[src/rtl/ack_bus_arb_rr_if.sv]
// ACK bus bundle between the arbiter (master) and the requesting modules (slave).
// ACK_ARB_STATS_EN adds the grant/timeout statistics counters to the bundle.
interface ack_bus_arb_rr_if #(
  parameter int unsigned NUM_SRC = 4,
  parameter int unsigned ID_W    = $clog2(NUM_SRC)
);
  logic [NUM_SRC-1:0] req;
  logic [NUM_SRC-1:0] done;
  logic [NUM_SRC-1:0] ack_ready;
  logic [ID_W-1:0]    winner_source_id;
  logic               ack_event;
  logic               bus_busy;
  logic               timeout_err;
`ifdef ACK_ARB_STATS_EN
  logic [15:0]        grant_count;
  logic [7:0]         timeout_count;

  modport master (
    input  req, done,
    output ack_ready, winner_source_id, ack_event, bus_busy, timeout_err,
           grant_count, timeout_count
  );
  modport slave (
    output req, done,
    input  ack_ready, winner_source_id, ack_event, bus_busy, timeout_err,
           grant_count, timeout_count
  );
`else
  modport master (
    input  req, done,
    output ack_ready, winner_source_id, ack_event, bus_busy, timeout_err
  );
  modport slave (
    output req, done,
    input  ack_ready, winner_source_id, ack_event, bus_busy, timeout_err
  );
`endif
endinterface

[src/rtl/ack_bus_arb_rr.sv]
// Shared ACK bus arbiter: fixed-priority or round-robin, hold timeout, one-cycle turnaround.
// Optional macro ACK_ARB_STATS_EN adds saturating grant_count / timeout_count outputs.
module ack_bus_arb_rr #(
  parameter int unsigned NUM_SRC  = 4,
  parameter int unsigned ID_W     = $clog2(NUM_SRC),
  parameter int unsigned RR_MODE  = 0,
  parameter int unsigned HOLD_MAX = 15,
  parameter int unsigned CNT_W    = (HOLD_MAX == 0) ? 1 : $clog2(HOLD_MAX + 1)
) (
  input  logic                clk,
  input  logic                rst,
  ack_bus_arb_rr_if.master    bus
);

  typedef enum logic [1:0] {
    ST_IDLE,
    ST_GRANT,
    ST_RELEASE
  } state_t;

  localparam logic [CNT_W-1:0] HOLD_LAST = (HOLD_MAX == 0) ? '0 : CNT_W'(HOLD_MAX - 1);
  localparam logic [ID_W-1:0]  LAST_ID   = ID_W'(NUM_SRC - 1);

  state_t             r_state;
  state_t             w_state_nxt;
  logic [NUM_SRC-1:0] r_ack_ready;
  logic [NUM_SRC-1:0] w_ack_ready_nxt;
  logic [ID_W-1:0]    r_winner;
  logic [ID_W-1:0]    w_winner_nxt;
  logic               r_ack_event;
  logic               w_ack_event_nxt;
  logic [CNT_W-1:0]   r_hold_cnt;
  logic [CNT_W-1:0]   w_hold_nxt;
  logic [ID_W-1:0]    r_rr_ptr;
  logic [ID_W-1:0]    w_rr_nxt;
  logic               w_timeout_err;

  logic [ID_W-1:0]    w_pick;
  logic               w_found;
  logic [31:0]        w_base;
  logic [31:0]        w_idx;
  logic               w_win_done;
  logic               w_win_req;
  logic               w_hold_hit;

  // Scan starts at rr_ptr in round-robin mode, at 0 otherwise; first set request wins.
  always_comb begin
    w_pick  = '0;
    w_found = 1'b0;
    w_idx   = '0;
    w_base  = (RR_MODE != 0) ? 32'(r_rr_ptr) : 32'd0;
    for (int unsigned k = 0; k < NUM_SRC; k++) begin
      w_idx = (w_base + k) % NUM_SRC;
      if (!w_found && bus.req[w_idx]) begin
        w_found = 1'b1;
        w_pick  = ID_W'(w_idx);
      end
    end
  end

  always_comb begin
    w_state_nxt     = r_state;
    w_ack_ready_nxt = r_ack_ready;
    w_winner_nxt    = r_winner;
    w_ack_event_nxt = 1'b0;
    w_hold_nxt      = r_hold_cnt;
    w_rr_nxt        = r_rr_ptr;
    w_timeout_err   = 1'b0;
    w_win_done      = bus.done[r_winner];
    w_win_req       = bus.req[r_winner];
    w_hold_hit      = (HOLD_MAX != 0) && (r_hold_cnt == HOLD_LAST);

    case (r_state)
      ST_IDLE: begin
        if (w_found) begin
          w_state_nxt             = ST_GRANT;
          w_ack_ready_nxt         = '0;
          w_ack_ready_nxt[w_pick] = 1'b1;
          w_winner_nxt            = w_pick;
          w_ack_event_nxt         = 1'b1;
          w_hold_nxt              = '0;
        end
      end
      ST_GRANT: begin
        if (r_hold_cnt != '1) w_hold_nxt = r_hold_cnt + 1'b1;
        // A real release (done or withdraw) in the timeout cycle suppresses the error pulse.
        if (w_win_done || !w_win_req || w_hold_hit) begin
          w_state_nxt     = ST_RELEASE;
          w_ack_ready_nxt = '0;
          w_timeout_err   = w_hold_hit && !w_win_done && w_win_req;
          if (RR_MODE != 0) w_rr_nxt = (r_winner == LAST_ID) ? '0 : r_winner + 1'b1;
        end
      end
      ST_RELEASE: w_state_nxt = ST_IDLE;
      default:    w_state_nxt = ST_IDLE;
    endcase
  end

  always_ff @(posedge clk) begin
    if (rst) begin
      r_state     <= ST_IDLE;
      r_ack_ready <= '0;
      r_winner    <= '0;
      r_ack_event <= 1'b0;
      r_hold_cnt  <= '0;
      r_rr_ptr    <= '0;
    end else begin
      r_state     <= w_state_nxt;
      r_ack_ready <= w_ack_ready_nxt;
      r_winner    <= w_winner_nxt;
      r_ack_event <= w_ack_event_nxt;
      r_hold_cnt  <= w_hold_nxt;
      r_rr_ptr    <= w_rr_nxt;
    end
  end

  assign bus.ack_ready        = r_ack_ready;
  assign bus.winner_source_id = r_winner;
  assign bus.ack_event        = r_ack_event;
  assign bus.bus_busy         = (r_state != ST_IDLE);
  assign bus.timeout_err      = w_timeout_err;

`ifdef ACK_ARB_STATS_EN
  logic [15:0] r_grant_count;
  logic [7:0]  r_timeout_count;

  always_ff @(posedge clk) begin
    if (rst) begin
      r_grant_count   <= '0;
      r_timeout_count <= '0;
    end else begin
      if (r_ack_event && (r_grant_count != '1))     r_grant_count   <= r_grant_count + 1'b1;
      if (w_timeout_err && (r_timeout_count != '1)) r_timeout_count <= r_timeout_count + 1'b1;
    end
  end

  assign bus.grant_count   = r_grant_count;
  assign bus.timeout_count = r_timeout_count;
`endif

endmodule

[src/flat_wrapper.sv]
// flat-port wrapper written by rule: the top's interface ports become plain ports
module ack_bus_arb_rr_flat 
#(
  parameter int unsigned NUM_SRC  = 4,
  parameter int unsigned ID_W     = $clog2(NUM_SRC),
  parameter int unsigned RR_MODE  = 0,
  parameter int unsigned HOLD_MAX = 15,
  parameter int unsigned CNT_W    = (HOLD_MAX == 0) ? 1 : $clog2(HOLD_MAX + 1)
)
  (clk, rst, bus_req, bus_done, bus_ack_ready, bus_winner_source_id, bus_ack_event, bus_bus_busy, bus_timeout_err);
  ack_bus_arb_rr_if #(.NUM_SRC(NUM_SRC), .ID_W(ID_W)) bus_i ();
  input  logic clk;
  input  logic rst;
  input wire logic [$bits(bus_i.req)-1:0] bus_req;
  input wire logic [$bits(bus_i.done)-1:0] bus_done;
  output wire logic [$bits(bus_i.ack_ready)-1:0] bus_ack_ready;
  output wire logic [$bits(bus_i.winner_source_id)-1:0] bus_winner_source_id;
  output wire logic [$bits(bus_i.ack_event)-1:0] bus_ack_event;
  output wire logic [$bits(bus_i.bus_busy)-1:0] bus_bus_busy;
  output wire logic [$bits(bus_i.timeout_err)-1:0] bus_timeout_err;
  assign bus_i.req = bus_req;
  assign bus_i.done = bus_done;
  assign bus_ack_ready = bus_i.ack_ready;
  assign bus_winner_source_id = bus_i.winner_source_id;
  assign bus_ack_event = bus_i.ack_event;
  assign bus_bus_busy = bus_i.bus_busy;
  assign bus_timeout_err = bus_i.timeout_err;
  ack_bus_arb_rr #(.NUM_SRC(NUM_SRC), .ID_W(ID_W), .RR_MODE(RR_MODE), .HOLD_MAX(HOLD_MAX), .CNT_W(CNT_W)) u_core (.clk(clk), .rst(rst), .bus(bus_i));
endmodule
[config.mk]
export PLATFORM = asap7
export DESIGN_NAME = ack_bus_arb_rr_flat
export DESIGN_NICKNAME = d
export VERILOG_FILES = /design/src/rtl/ack_bus_arb_rr_if.sv /design/src/rtl/ack_bus_arb_rr.sv /design/src/flat_wrapper.sv
export SDC_FILE = /design/constraint.sdc
export NUM_CORES = 1
export LEC_CHECK = 0
export BUFFER_PORTS_ARGS = -buffer_cell BUFx2_ASAP7_75t_R
export CAP_MARGIN = 30
export CORE_MARGIN = 2.5
export CORE_UTILIZATION = 50
export CORNER = WC
export CTS_BUF_LIST = BUFx4_ASAP7_75t_R
export CTS_CLUSTER_SIZE = 40
export DETAILED_ROUTE_END_ITERATION = 16
export PLACE_DENSITY_LB_ADDON = 0.2
export SYNTH_ARGS = -nofsm -noshare
export SYNTH_HDL_FRONTEND = slang
export SYNTH_SLANG_ARGS = --single-unit
[constraint.sdc]
# times in ps, capacitances in fF
create_clock -name clk -period 325 [get_ports clk]
set_input_delay 32.5 -clock clk [delete_from_list [all_inputs] [get_ports clk]]
set_output_delay 32.5 -clock clk [all_outputs]
set_load 2 [all_outputs]
Word level (Yosys, flattened, before mapping)

Cells that the tools add are included.

Register bits after elaboration: 13
Word-level logic and storage cells: 62

Muxes and demuxes: 25
Equal/unequal tests: 6
$lt $le $gt $ge: 3
$add $sub $neg: 1
Bitwise gates (word level): 1
Reductions and logical operators: 21

Operators with widths:

| cell                                                               | count |
|---|---|
| two-way mux 4 bit                                                  | 4 |
| case mux 4 bit (2 select lines)                                    | 2 |
| two-way mux 1 bit                                                  | 11 |
| two-way mux 2 bit                                                  | 4 |
| logical AND 1 bit                                                  | 6 |
| < comparator 2 x 3 -> 1 bit (second input constant)                | 2 |
| != test 2 x 1 -> 1 bit (second input constant)                     | 3 |
| AND reduction 3 bit                                                | 2 |
| zero test 1 bit                                                    | 5 |
| adder 4 x 1 -> 4 bit (second input constant)                       | 1 |
| binary-select mux 1 bit (select 2 bit)                             | 2 |
| == test 4 bit (second input constant)                              | 1 |
| != test 4 bit (second input constant)                              | 1 |
| case mux 2 bit (2 select lines)                                    | 1 |
| AND reduction 2 bit                                                | 2 |
| nonzero test 2 bit                                                 | 2 |
| demux 1 bit (select 2 bit)                                         | 1 |
| == test 2 x 1 -> 1 bit (second input constant)                     | 1 |
| greater-or-equal comparator 2 x 1 -> 1 bit (second input constant) | 1 |
| zero test 2 bit                                                    | 1 |
| logical OR 1 bit                                                   | 2 |
| OR reduction 2 bit                                                 | 1 |
| NOT 1 bit                                                          | 1 |

Depth between registers and ports, before layout

Gate-level depths: netlist of the first run.

Depth after elaboration: 16
Depth in mapped cells: 7

Least setup slack after synthesis of the first run

Ideal clock, no wire load.

Kind: reg-to-reg
Start point: register u_core.r_winner[0], in the netlist u_core.bus.winner_source_id[0]
End point: register u_core.r_ack_ready[1], in the netlist u_core.bus.ack_ready[1]
Period minus slack after synthesis: 348.7 ps
Cell stages (with the launch flop): 7
Slack: -23.7 ps
Arrival time: 340.2 ps
Path buffers: 1
Cell sequence: DFFHQNx1 -> INVx2 -> AND4x1 -> OR4x1 -> AO221x1 -> AO32x1 -> BUFx2

Cells in the longest elaborated chain, start to end: 7
Elaborated cells between the ends (all ways): 9
Those cells by class: eq/ne (1); mux (4); reduce/logical (4)

Ends and longest elaborated chain:

| what                                    | RTL line              | source |
|---|---|---|
| start: declaration                      | ack_bus_arb_rr.sv:28  | `logic [ID_W-1:0] r_winner;` |
| start signal: assignment                | ack_bus_arb_rr.sv:110 | `r_winner <= w_winner_nxt;` |
| binary-select mux 1 bit (select 2 bit)  | ack_bus_arb_rr.sv:70  | `w_win_req = bus.req[r_winner];` |
| two-way mux 1 bit (implied by the code) | ack_bus_arb_rr.sv:70  |  |
| zero test 1 bit                         | ack_bus_arb_rr.sv:87  | `if (w_win_done \|\| !w_win_req \|\| w_hold_hit) begin` |
| logical OR 1 bit * (2 in series)        | ack_bus_arb_rr.sv:87  |  |
| != test 2 x 1 -> 1 bit (no line) *      | n/a                   |  |
| AND reduction 3 bit (no line) *         | n/a                   |  |
| end signal: assignment                  | ack_bus_arb_rr.sv:109 | `r_ack_ready <= w_ack_ready_nxt;` |
| end: declaration                        | ack_bus_arb_rr.sv:26  | `logic [NUM_SRC-1:0] r_ack_ready;` |

Mark *: on every way between the ends. The rest lies on a longest branch, timed or not. The select of a mux whose other input is x is not followed.
A chain may end at the register's enable or synchronous reset.

Final worst setup path of the first run

Start point: register u_core.r_winner[1], in the netlist u_core.bus.winner_source_id[1]
End point: output port bus_timeout_err

Cells in the longest elaborated chain, start to end: 7
Elaborated cells between the ends (all ways): 12
Those cells by class: mux (6); reduce/logical (6)

Ends and longest elaborated chain:

| what                                                                | RTL line                                   | source |
|---|---|---|
| binary-select mux 1 bit (select 2 bit), on equally long branches    | ack_bus_arb_rr.sv:69, ack_bus_arb_rr.sv:70 |  |
| two-way mux 1 bit, on equally long branches                         | ack_bus_arb_rr.sv:69, ack_bus_arb_rr.sv:70 |  |
| zero test 1 bit, on equally long branches                           | ack_bus_arb_rr.sv:90, ack_bus_arb_rr.sv:87 |  |
| logical AND 1 bit or logical OR 1 bit (tied branches) (2 in series) | ack_bus_arb_rr.sv:90, ack_bus_arb_rr.sv:87 |  |
| two-way mux 1 bit *                                                 | ack_bus_arb_rr.sv:87                       |  |
| two-way mux 1 bit *                                                 | ack_bus_arb_rr.sv:73                       | `case (r_state)` |
| end: declaration                                                    | flat_wrapper.sv:20                         | `output wire logic [$bits(bus_i.timeout_err)-1:0] bus_timeout_err;` |

Marked as above.

==> results.ini, run 1 <==
[timing]
finalSetupTns_ps=-227
worst_pin_slew_ps=93.7
slew_headroom=0.707
holdWs_ps=16.3
post-route-period-util=1.21
finalSetupViolCount=6
skew_ps=2.61
max_freq_ghz=2.55
slew_violations=0
rsz0062_at_grt=yes
setup_ws_ps=-66.8
hold_violations=0
final.min_clock_period_ps=392

[detailed_routing]
via_per_inst=5.86
first_pass_iters=4
avgRoutedWirePerCell_um=1.57
drc=0
wl_um=270
via_count=1008
drt_iter0_markers=36
drtAntennaViolNets=0

[logic_synthesis]
ys_warn_count=1
avgSynthCellArea_sq_um=0.110
synth_comb_area_leader=simple AND/OR/NAND/NOR gates
synth_fa_ha_area_frac=0
synth.distinct_cells=23
synth-simple-area-share=0.310
synth_xor_area_frac=0
syn_nets=106
ys_ff_latch=13
synth_area_leaders=DFFHQNx1 (36%), INVx1 (8.7%), AND2x2 (5.0%), AO21x1 (5.0%), BUFx2 (4.1%)
synth_compound_area_frac=0.184
yosysSeqAreaShare=0.360
synth_area_sq_um=10.5
synth_top_area_cell=DFFHQNx1
netlist_instances=96
yosysTopAreaCellShare=0.360

[global_route]
overflow=0
grtUsageTotal=0.0326
grt_max_degree=11
grt_pass1_wl_um=380
grt_pass1_vias=847

[floorplanning]
start_util=0.538
io_pins=19
core_sq_um=19.6
die_w_um=9.59
die_y_um=9.59
dieArea_sq_um=92.0
row_count=16

[worst_setup_path]
startpoint_type=register
worstPathArrival_ps=359
critPathRequiredTime_ps=293
critPathKind=register to output port
cp-end-kind=output port
cp_max_fo=3
r2r_slack_ps=-44

[clock_network]
clockBufferDepth=2
cts_tree=done
clk_latency_ps=69
clock-sinks=13
clkTransAtPathRegs_ps=26
htreeDepth=1
cts_buffers=3
cts-root-buf=BUFx4

[run]
max-cap-violations=0

[run_status]
status=complete, but fails checks
failed_checks=setup timing

[final_layout]
nets=151
layout.cells.non_filler=172
drive_gt1_frac=0.493
final_cell_mix=BUFx2 (36), INVx1 (21), DFFHQNx1 (13)
syn_to_final_growth_pct=43.4
diodes=0
final_common_cell=BUFx2
fin_area_sq_um=15.1
final_util=0.772

[min_path]
hold_class=primary input to register

[power_and_ir_drop]
p_per_area_nw_per_um2=7060
finalPower_mw=0.107
total_leakage_power_nw=196
peakVddDrop_v=0.00280

[placement]
placedCellCount=161
dp_slack_ps=-15.4
gp_congestion=0.494
hpwlAfterDp_um=198
placed_cell_area_sq_um=13.9
io_buffers=18

-- where the power goes --
| group | leakage (nW) | switching [mW] | internal (mW) |
|---|---|---|---|
| registers | 34.7 | 0.00195 | 0.0411 |
| clock network | 6.60 | 0.0117 | 0.0172 |
| logic | 155 | 0.0150 | 0.0195 |
| total | 196 | 0.0287 | 0.0778 |
-- cells by family after synthesis --
group / Yosys count
flops: 13
buf+inv: 30
simple gates: 35
compound gates: 18
-- Yosys cell counts (all sizes together) --
library cell and n:
OR2 3, AND3 5, OR5 1, INV 24, BUF 6, DFFHQN 13
NAND2 5, AND4 4, OR4 3, AO21 6, OR3 2, AO221 1
AO32 3, AND5 2, AOI21 2, AND2 6, NOR2 4, OA211 2
OA21 3, OA33 1
-- per-layer routing --
layer / wire length, um / up-vias / GRT usage
M2: 91 / 493 / 0.0646
M7: 0 / - / 0
M4: 38 / 16 / 0.0167
M5: 10 / 0 / 0.0123
M1: - / 406 / -
M3: 129 / 93 / 0.0652
M6: 0 / 0 / 0
-- area by class of cell --
type                       count  area (sq um)
fill                         103          4.48
clock buffer                   4         0.408
multi-input combinational     53          5.21
sequential                    13          3.79
timing repair buffer          46          3.67
inverter                      24          1.11
tap                           32         0.933
-- state kept, by name, summed over array words and instances, names as in the netlist --
signal,count
u_core.r_state,2
u_core.bus.ack_event,1
u_core.bus.winner_source_id,2
u_core.r_hold_cnt,4
u_core.bus.ack_ready,4
-- final timing paths --
path | start | endpoint | cells after the start
setup / recovery | u_core.bus.winner_source_id[1] | bus_timeout_err | 6
hold / removal | rst | u_core.r_hold_cnt[3] | 3
setup reg to reg | u_core.bus.winner_source_id[1] | u_core.bus.ack_ready[2] | 7
hold reg to reg | u_core.bus.ack_ready[3] | u_core.bus.ack_ready[3] | 2
-- timing repair --
action                     CTS  global route
setup buffers                2             4
pin swaps                    4             2
hold endpoints to repair     2             0
gates resized for setup      2            10
hold buffers                 1             0
setup endpoints to repair    3             8
gates cloned                 0             0
-- critical path: stages, from the launching register on --
cell and delay, ps:
DFFHQNx1 93, INVx2 22, AND4x1 28, OR4x1 63, BUFx3 31, AND3x1 23, BUFx3 29
Note: power is estimated with default switching activity, not from simulation.
==> inputs of run 2 (changes only) <==
ABC_AREA = 1   (was unset)
CORE_UTILIZATION = 51   (was 50)
==> run 2 against run 1 <==
Effect of this change: worst setup slack better by 6.1 ps; highest routed layer unchanged; the run still ends with setup timing unresolved; synthesized cell count is 9.4% higher; cell count is 4.7% higher; non-clock buffer count is 8 lower; global-route usage is 0.41 points higher; via count is 4.7% lower; die area is 8.8% higher; critical path type unchanged; clock power is 1% higher; clock-buffer cell count stayed put.
==> results.ini, run 2 <==
[run_status]
status=complete, but fails checks
failed_checks=setup timing

[clock_network]
clk_latency_ps=70
clock-sinks=13
clockBufferDepth=2
htreeDepth=1
cts_tree=done
cts-root-buf=BUFx4
clkTransAtPathRegs_ps=26
cts_buffers=3

[worst_setup_path]
cp_max_fo=4
startpoint=u_core.bus.winner_source_id[0]
r2r_slack_ps=-49
startpoint_type=register
worstPathArrival_ps=353
critPathRequiredTime_ps=293
cp_slowest_stage_delay_ps=112
cp_slowest_cell=DFFHQNx1
path_common_cell=NAND2x2
reg2reg_from=u_core.bus.winner_source_id[0]
critPathKind=register to output port
setup.worst_path.end=bus_timeout_err
r2r.worst_path.cells=9
cp_cell_sequence=INVx3, NOR2x2, NAND2x2, NAND2x2, AND5x1, BUFx3
cp-end-kind=output port
timing.rr.end=u_core.bus.ack_ready[0]

[detailed_routing]
drc=0
wl_um=281
routed-wl-m3_um=141
wirelength_m2_um=85
route.m4.wl_um=46
via_per_inst=5.34
avgRoutedWirePerCell_um=1.56
drt_iter0_markers=5
via_count=961
drtAntennaViolNets=0
first_pass_iters=2

[logic_synthesis]
yosysTopAreaCellShare=0.297
ys_warn_count=1
synth_area_sq_um=12.8
avgSynthCellArea_sq_um=0.122
synth_top_area_cell=DFFHQNx1
synth_comb_area_leader=simple AND/OR/NAND/NOR gates
synth_fa_ha_area_frac=0
ys_ff_latch=13
synth_flop_cell=DFFHQNx1
synth.distinct_cells=25
synth_area_leaders=DFFHQNx1 (30%), NOR2x1 (8.2%), AOI21x1 (7.3%), NOR2x2 (5.7%), OA21x2 (5.6%)
synth-simple-area-share=0.390
netlist_instances=105
ys_top_cells_by_count=DFFHQNx1 (13), INVx1 (13), NOR2x1 (12)
async_flop_share=0
syn_nets=115
yosysSeqAreaShare=0.297
synth_compound_area_frac=0.208
synth_xor_area_frac=0.0126

[global_route]
grt_pass1_vias=1030
grt_pass1_wl_um=465
overflow=0
grtUsageTotal=0.0367
grt_max_degree=9

[timing]
post-route-period-util=1.19
worst_pin_slew_ps=97.2
slew_headroom=0.696
final.min_clock_period_ps=386
setup_ws_ps=-60.6
max_freq_ghz=2.59
slew_violations=0
skew_ps=2.71
hold_violations=0
rsz0062_at_grt=yes
finalSetupViolCount=6

[floorplanning]
row_count=17
die_y_um=10.0
core_sq_um=22.6
start_util=0.566
io_pins=19
dieArea_sq_um=100
die_w_um=10.0

[power_and_ir_drop]
total_leakage_power_nw=215
internal-power_mw=0.0819
p_per_area_nw_per_um2=7070
netSwitchingPower_mw=0.0390
peakVddDrop_v=0.00377
pwr-share-seq=0.369
clockPowerShare=0.242
finalPower_mw=0.121
p_sw_frac=0.322
pwr-share-comb=0.389

[placement]
io_buffers=18
gp_congestion=0.497
hpwlAfterDp_um=227

[min_path]
hold_class=primary input to register
worstHoldStart=bus_req[0]

[final_layout]
drive_gt1_frac=0.527
final_util=0.760
final_cell_mix=BUFx2 (32), INVx1 (13), DFFHQNx1 (13)
nets=157
diodes=0
seqCellArea_sq_um=3.79
final_common_cell=BUFx2
syn_to_final_growth_pct=34.1
fill_cells=116
multi_input_area_sq_um=7.80

[run]
max-cap-violations=0

run 2: repair_timing:
item | in CTS | in global routing
gates resized for setup | 6 | 3
hold buffers | 1 | 0
setup endpoints to repair | 4 | 10
setup buffers | 6 | 1
endpoints found under the hold margin | 4 | 0
pin swaps | 8 | 4
cloned | 0 | 0
run 2: how the worst min path moves through the flow:
stage                                          to  cells past startpoint
after global routing      u_core.bus.ack_ready[3]                      3
after detailed placement  u_core.bus.ack_ready[2]                      2
after global placement    u_core.bus.ack_ready[1]                      2
final                     u_core.bus.ack_ready[3]                      3
after floorplan           u_core.bus.ack_ready[3]                      2
after CTS                 u_core.bus.ack_ready[3]                      3
run 2: power groups by stage:
stage	Combinational (mW)	Sequential (mW)	Clock, mW
global placement	0.0420	0.0461	0
floorplan	0.0304	0.0462	0
CTS	0.0463	0.0447	0.0303
finish	0.0471	0.0447	0.0293
global route	0.0493	0.0449	0.0313
detailed placement	0.0425	0.0462	0
run 2: cells by family after synthesis:
group                     Yosys count
buffers and inverters              22
AOI/OAI and AO/OA                  24
DFF                                13
and+or+nand+nor                    45
xor gates and xnor gates            1
run 2: stage by stage:
| stage | TNS, ps | setup slack (ps) | hold slack [ps] | area (sq um) | std cells |
|---|---|---|---|---|---|
| 2_1_floorplan | -17.2 | -8.30 | 50.6 | 12.8 | 105 |
| 3_3_place_gp | -1.52 | -1.52 | 72.8 | 16.0 | 170 |
| 3_5_place_dp | -12.6 | -7.15 | 72.3 | 16.0 | 170 |
| 4_1_cts | -336 | -64.2 | 10.4 | 17.1 | 181 |
| 5_1_grt | -372 | -73.5 | 10.5 | 17.1 | 180 |
| 6_report | -283 | -60.6 | 11.8 | 17.1 | 180 |
run 2: layer usage:
| layer | track usage | vias up | share of wire |
|---|---|---|---|
| M2 | 0.0607 | 488 | 0.30 |
| M5 | 0.00985 | 0 | 0.028 |
| M6 | 0 | 0 | 0 |
| M3 | 0.0770 | 51 | 0.50 |
| M4 | 0.0309 | 9 | 0.16 |
| M7 | 0 | - | 0 |
| M1 | - | 413 | - |
run 2: final cells by class:
type / count / share of cell area
well taps: 34 / 0.0579
inverters: 21 / 0.0647
multi-input cells: 70 / 0.455
clock buffers: 4 / 0.0238
flip-flops and latches: 13 / 0.221
repair buffers: 38 / 0.177
run 2: critical path: cells and delay by family, from the launching register on:
kind | cells | cell delay [ps]
and+or+nand+nor | 4 | 112
buffers and inverters | 2 | 58
DFF | 1 | 112
==> inputs of run 3 (changes only) <==
SETUP_SLACK_MARGIN = 20.0   (was unset)
==> run 3 against run 2 <==
Effect of this change: the run still ends with setup timing unresolved; core utilization up 3.3 points; combinational power up 12%; critical path depth unchanged; worst hold slack worse by 0.76 ps; clock skew down 0.27 ps; clock power up 1%; worst setup slack worse by 2.8 ps; die area unchanged; design area up 4.3%; critical endpoint unchanged; largest power group unchanged.
==> results.ini, run 3 (synthesized netlist as in run 2, its figures left out) <==
[placement]
placed_cell_area_sq_um=16.0
dp_slack_ps=-7.78
io_buffers=18
gp_congestion=0.497
placedCellCount=170
hpwlAfterDp_um=221

[timing]
rsz0062_at_grt=yes
finalSetupViolCount=8
final.min_clock_period_ps=388
skew_ps=2.44
setup_ws_ps=-63.4
slew_headroom=0.704
post-route-period-util=1.20
max_freq_ghz=2.57
slew_violations=0
finalSetupTns_ps=-374
worst_pin_slew_ps=94.8
hold_violations=0
holdWs_ps=11.0

[detailed_routing]
wl_um=273
via_count=994
avgRoutedWirePerCell_um=1.49
first_pass_iters=2
drtAntennaViolNets=0
drc=0
via_per_inst=5.43
drt_iter0_markers=31

[clock_network]
clockBufferDepth=2
cts_buffers=3
clk_latency_ps=70
cts-root-buf=BUFx4
htreeDepth=1
cts_tree=done
clock-sinks=13
clkTransAtPathRegs_ps=27

[worst_setup_path]
cp_max_fo=4
cp_slowest_cell=DFFHQNx1
path_common_cell=NAND2x2
worstPathArrival_ps=356
r2r_slack_ps=-57
cp-end-kind=output port
startpoint=u_core.bus.winner_source_id[0]
reg2reg_from=u_core.bus.winner_source_id[0]
critPathKind=register to output port
cp_cell_sequence=INVx3, NOR2x2, NAND2x2, NAND2x2, AND5x1, BUFx3
cp_slowest_stage_delay_ps=112
timing.rr.end=u_core.bus.ack_ready[0]
crit_buf_inv=2
r2r.worst_path.cells=10
crit_family=simple AND/OR/NAND/NOR gates
startpoint_type=register
critPathRequiredTime_ps=293

[run]
max-cap-violations=0

[global_route]
grt_max_degree=9
grt_pass1_wl_um=437
overflow=0
grtUsageTotal=0.0341
grt_pass1_vias=981

[final_layout]
layout.cells.non_filler=183
final_common_cell=BUFx2
fin_area_sq_um=17.9
final_util=0.793
drive_gt1_frac=0.550
nets=160
diodes=0
syn_to_final_growth_pct=40.0
final_cell_mix=BUFx2 (30), INVx1 (13), DFFHQNx1 (13)

[floorplanning]
row_count=17
io_pins=19
die_w_um=10.0
core_sq_um=22.6
dieArea_sq_um=100
die_y_um=10.0
start_util=0.566

[min_path]
whs_endpoint=u_core.bus.ack_ready[1]
hold_class=primary input to register
whs_path_depth=3
worstHoldStart=bus_req[0]

[power_and_ir_drop]
peakVddDrop_v=0.00363
finalPower_mw=0.127
p_per_area_nw_per_um2=7120
total_leakage_power_nw=231

[run_status]
status=complete, but fails checks
failed_checks=setup timing

## run 3: cell type report
class	count	area, sq um
Multi-Input combinational cell	70	7.99
Fill cell	125	4.68
Sequential cell	13	3.79
Timing Repair Buffer	41	3.59
Inverter	21	1.11
Tap cell	34	0.991
Clock buffer	4	0.408
## run 3: worst max-delay path by stage
| stage | endpoint | slack (ps) | cells past startpoint |
|---|---|---|---|
| detailed placement | u_core.bus.ack_ready[0] | -8 | 7 |
| global route | bus_timeout_err | -73 | 6 |
| global placement | u_core.bus.ack_ready[0] | -2 | 7 |
| floorplan | u_core.bus.ack_ready[0] | -8 | 8 |
| CTS | bus_timeout_err | -60 | 5 |
| finish | bus_timeout_err | -63 | 6 |
## run 3: power breakdown
| part | total (mW) | internal, mW | switching [mW] |
|---|---|---|---|
| registers | 0.0447 | 0.0418 | 0.00280 |
| clock network | 0.0297 | 0.0172 | 0.0124 |
| logic | 0.0529 | 0.0273 | 0.0255 |
| total | 0.127 | 0.0863 | 0.0407 |
## run 3: tightest hold or removal path, delay by kind of cell
| family | cells | cell delay (ps) |
|---|---|---|
| buffers and inverters | 1 | 28 |
| AOI/OAI and AO/OA | 1 | 14 |
| and+or+nand+nor | 1 | 28 |
## run 3: layer usage
layer  GRT usage  vias up  wire length (um)
M1             -      418                 -
M7             0        -                 0
M3        0.0645       44               129
M4        0.0292       10                39
M6             0        0                 0
M5       0.00944        0                 7
M2        0.0639      522                97
## run 3: timing repair
item / CTS / global route
pin swaps: 9 / 3
hold buffers: 1 / 0
gates cloned: 0 / 0
endpoints found under the hold margin: 4 / 0
setup buffers: 7 / 1
endpoints found under the setup margin: 11 / 14
gates resized for setup: 16 / 3
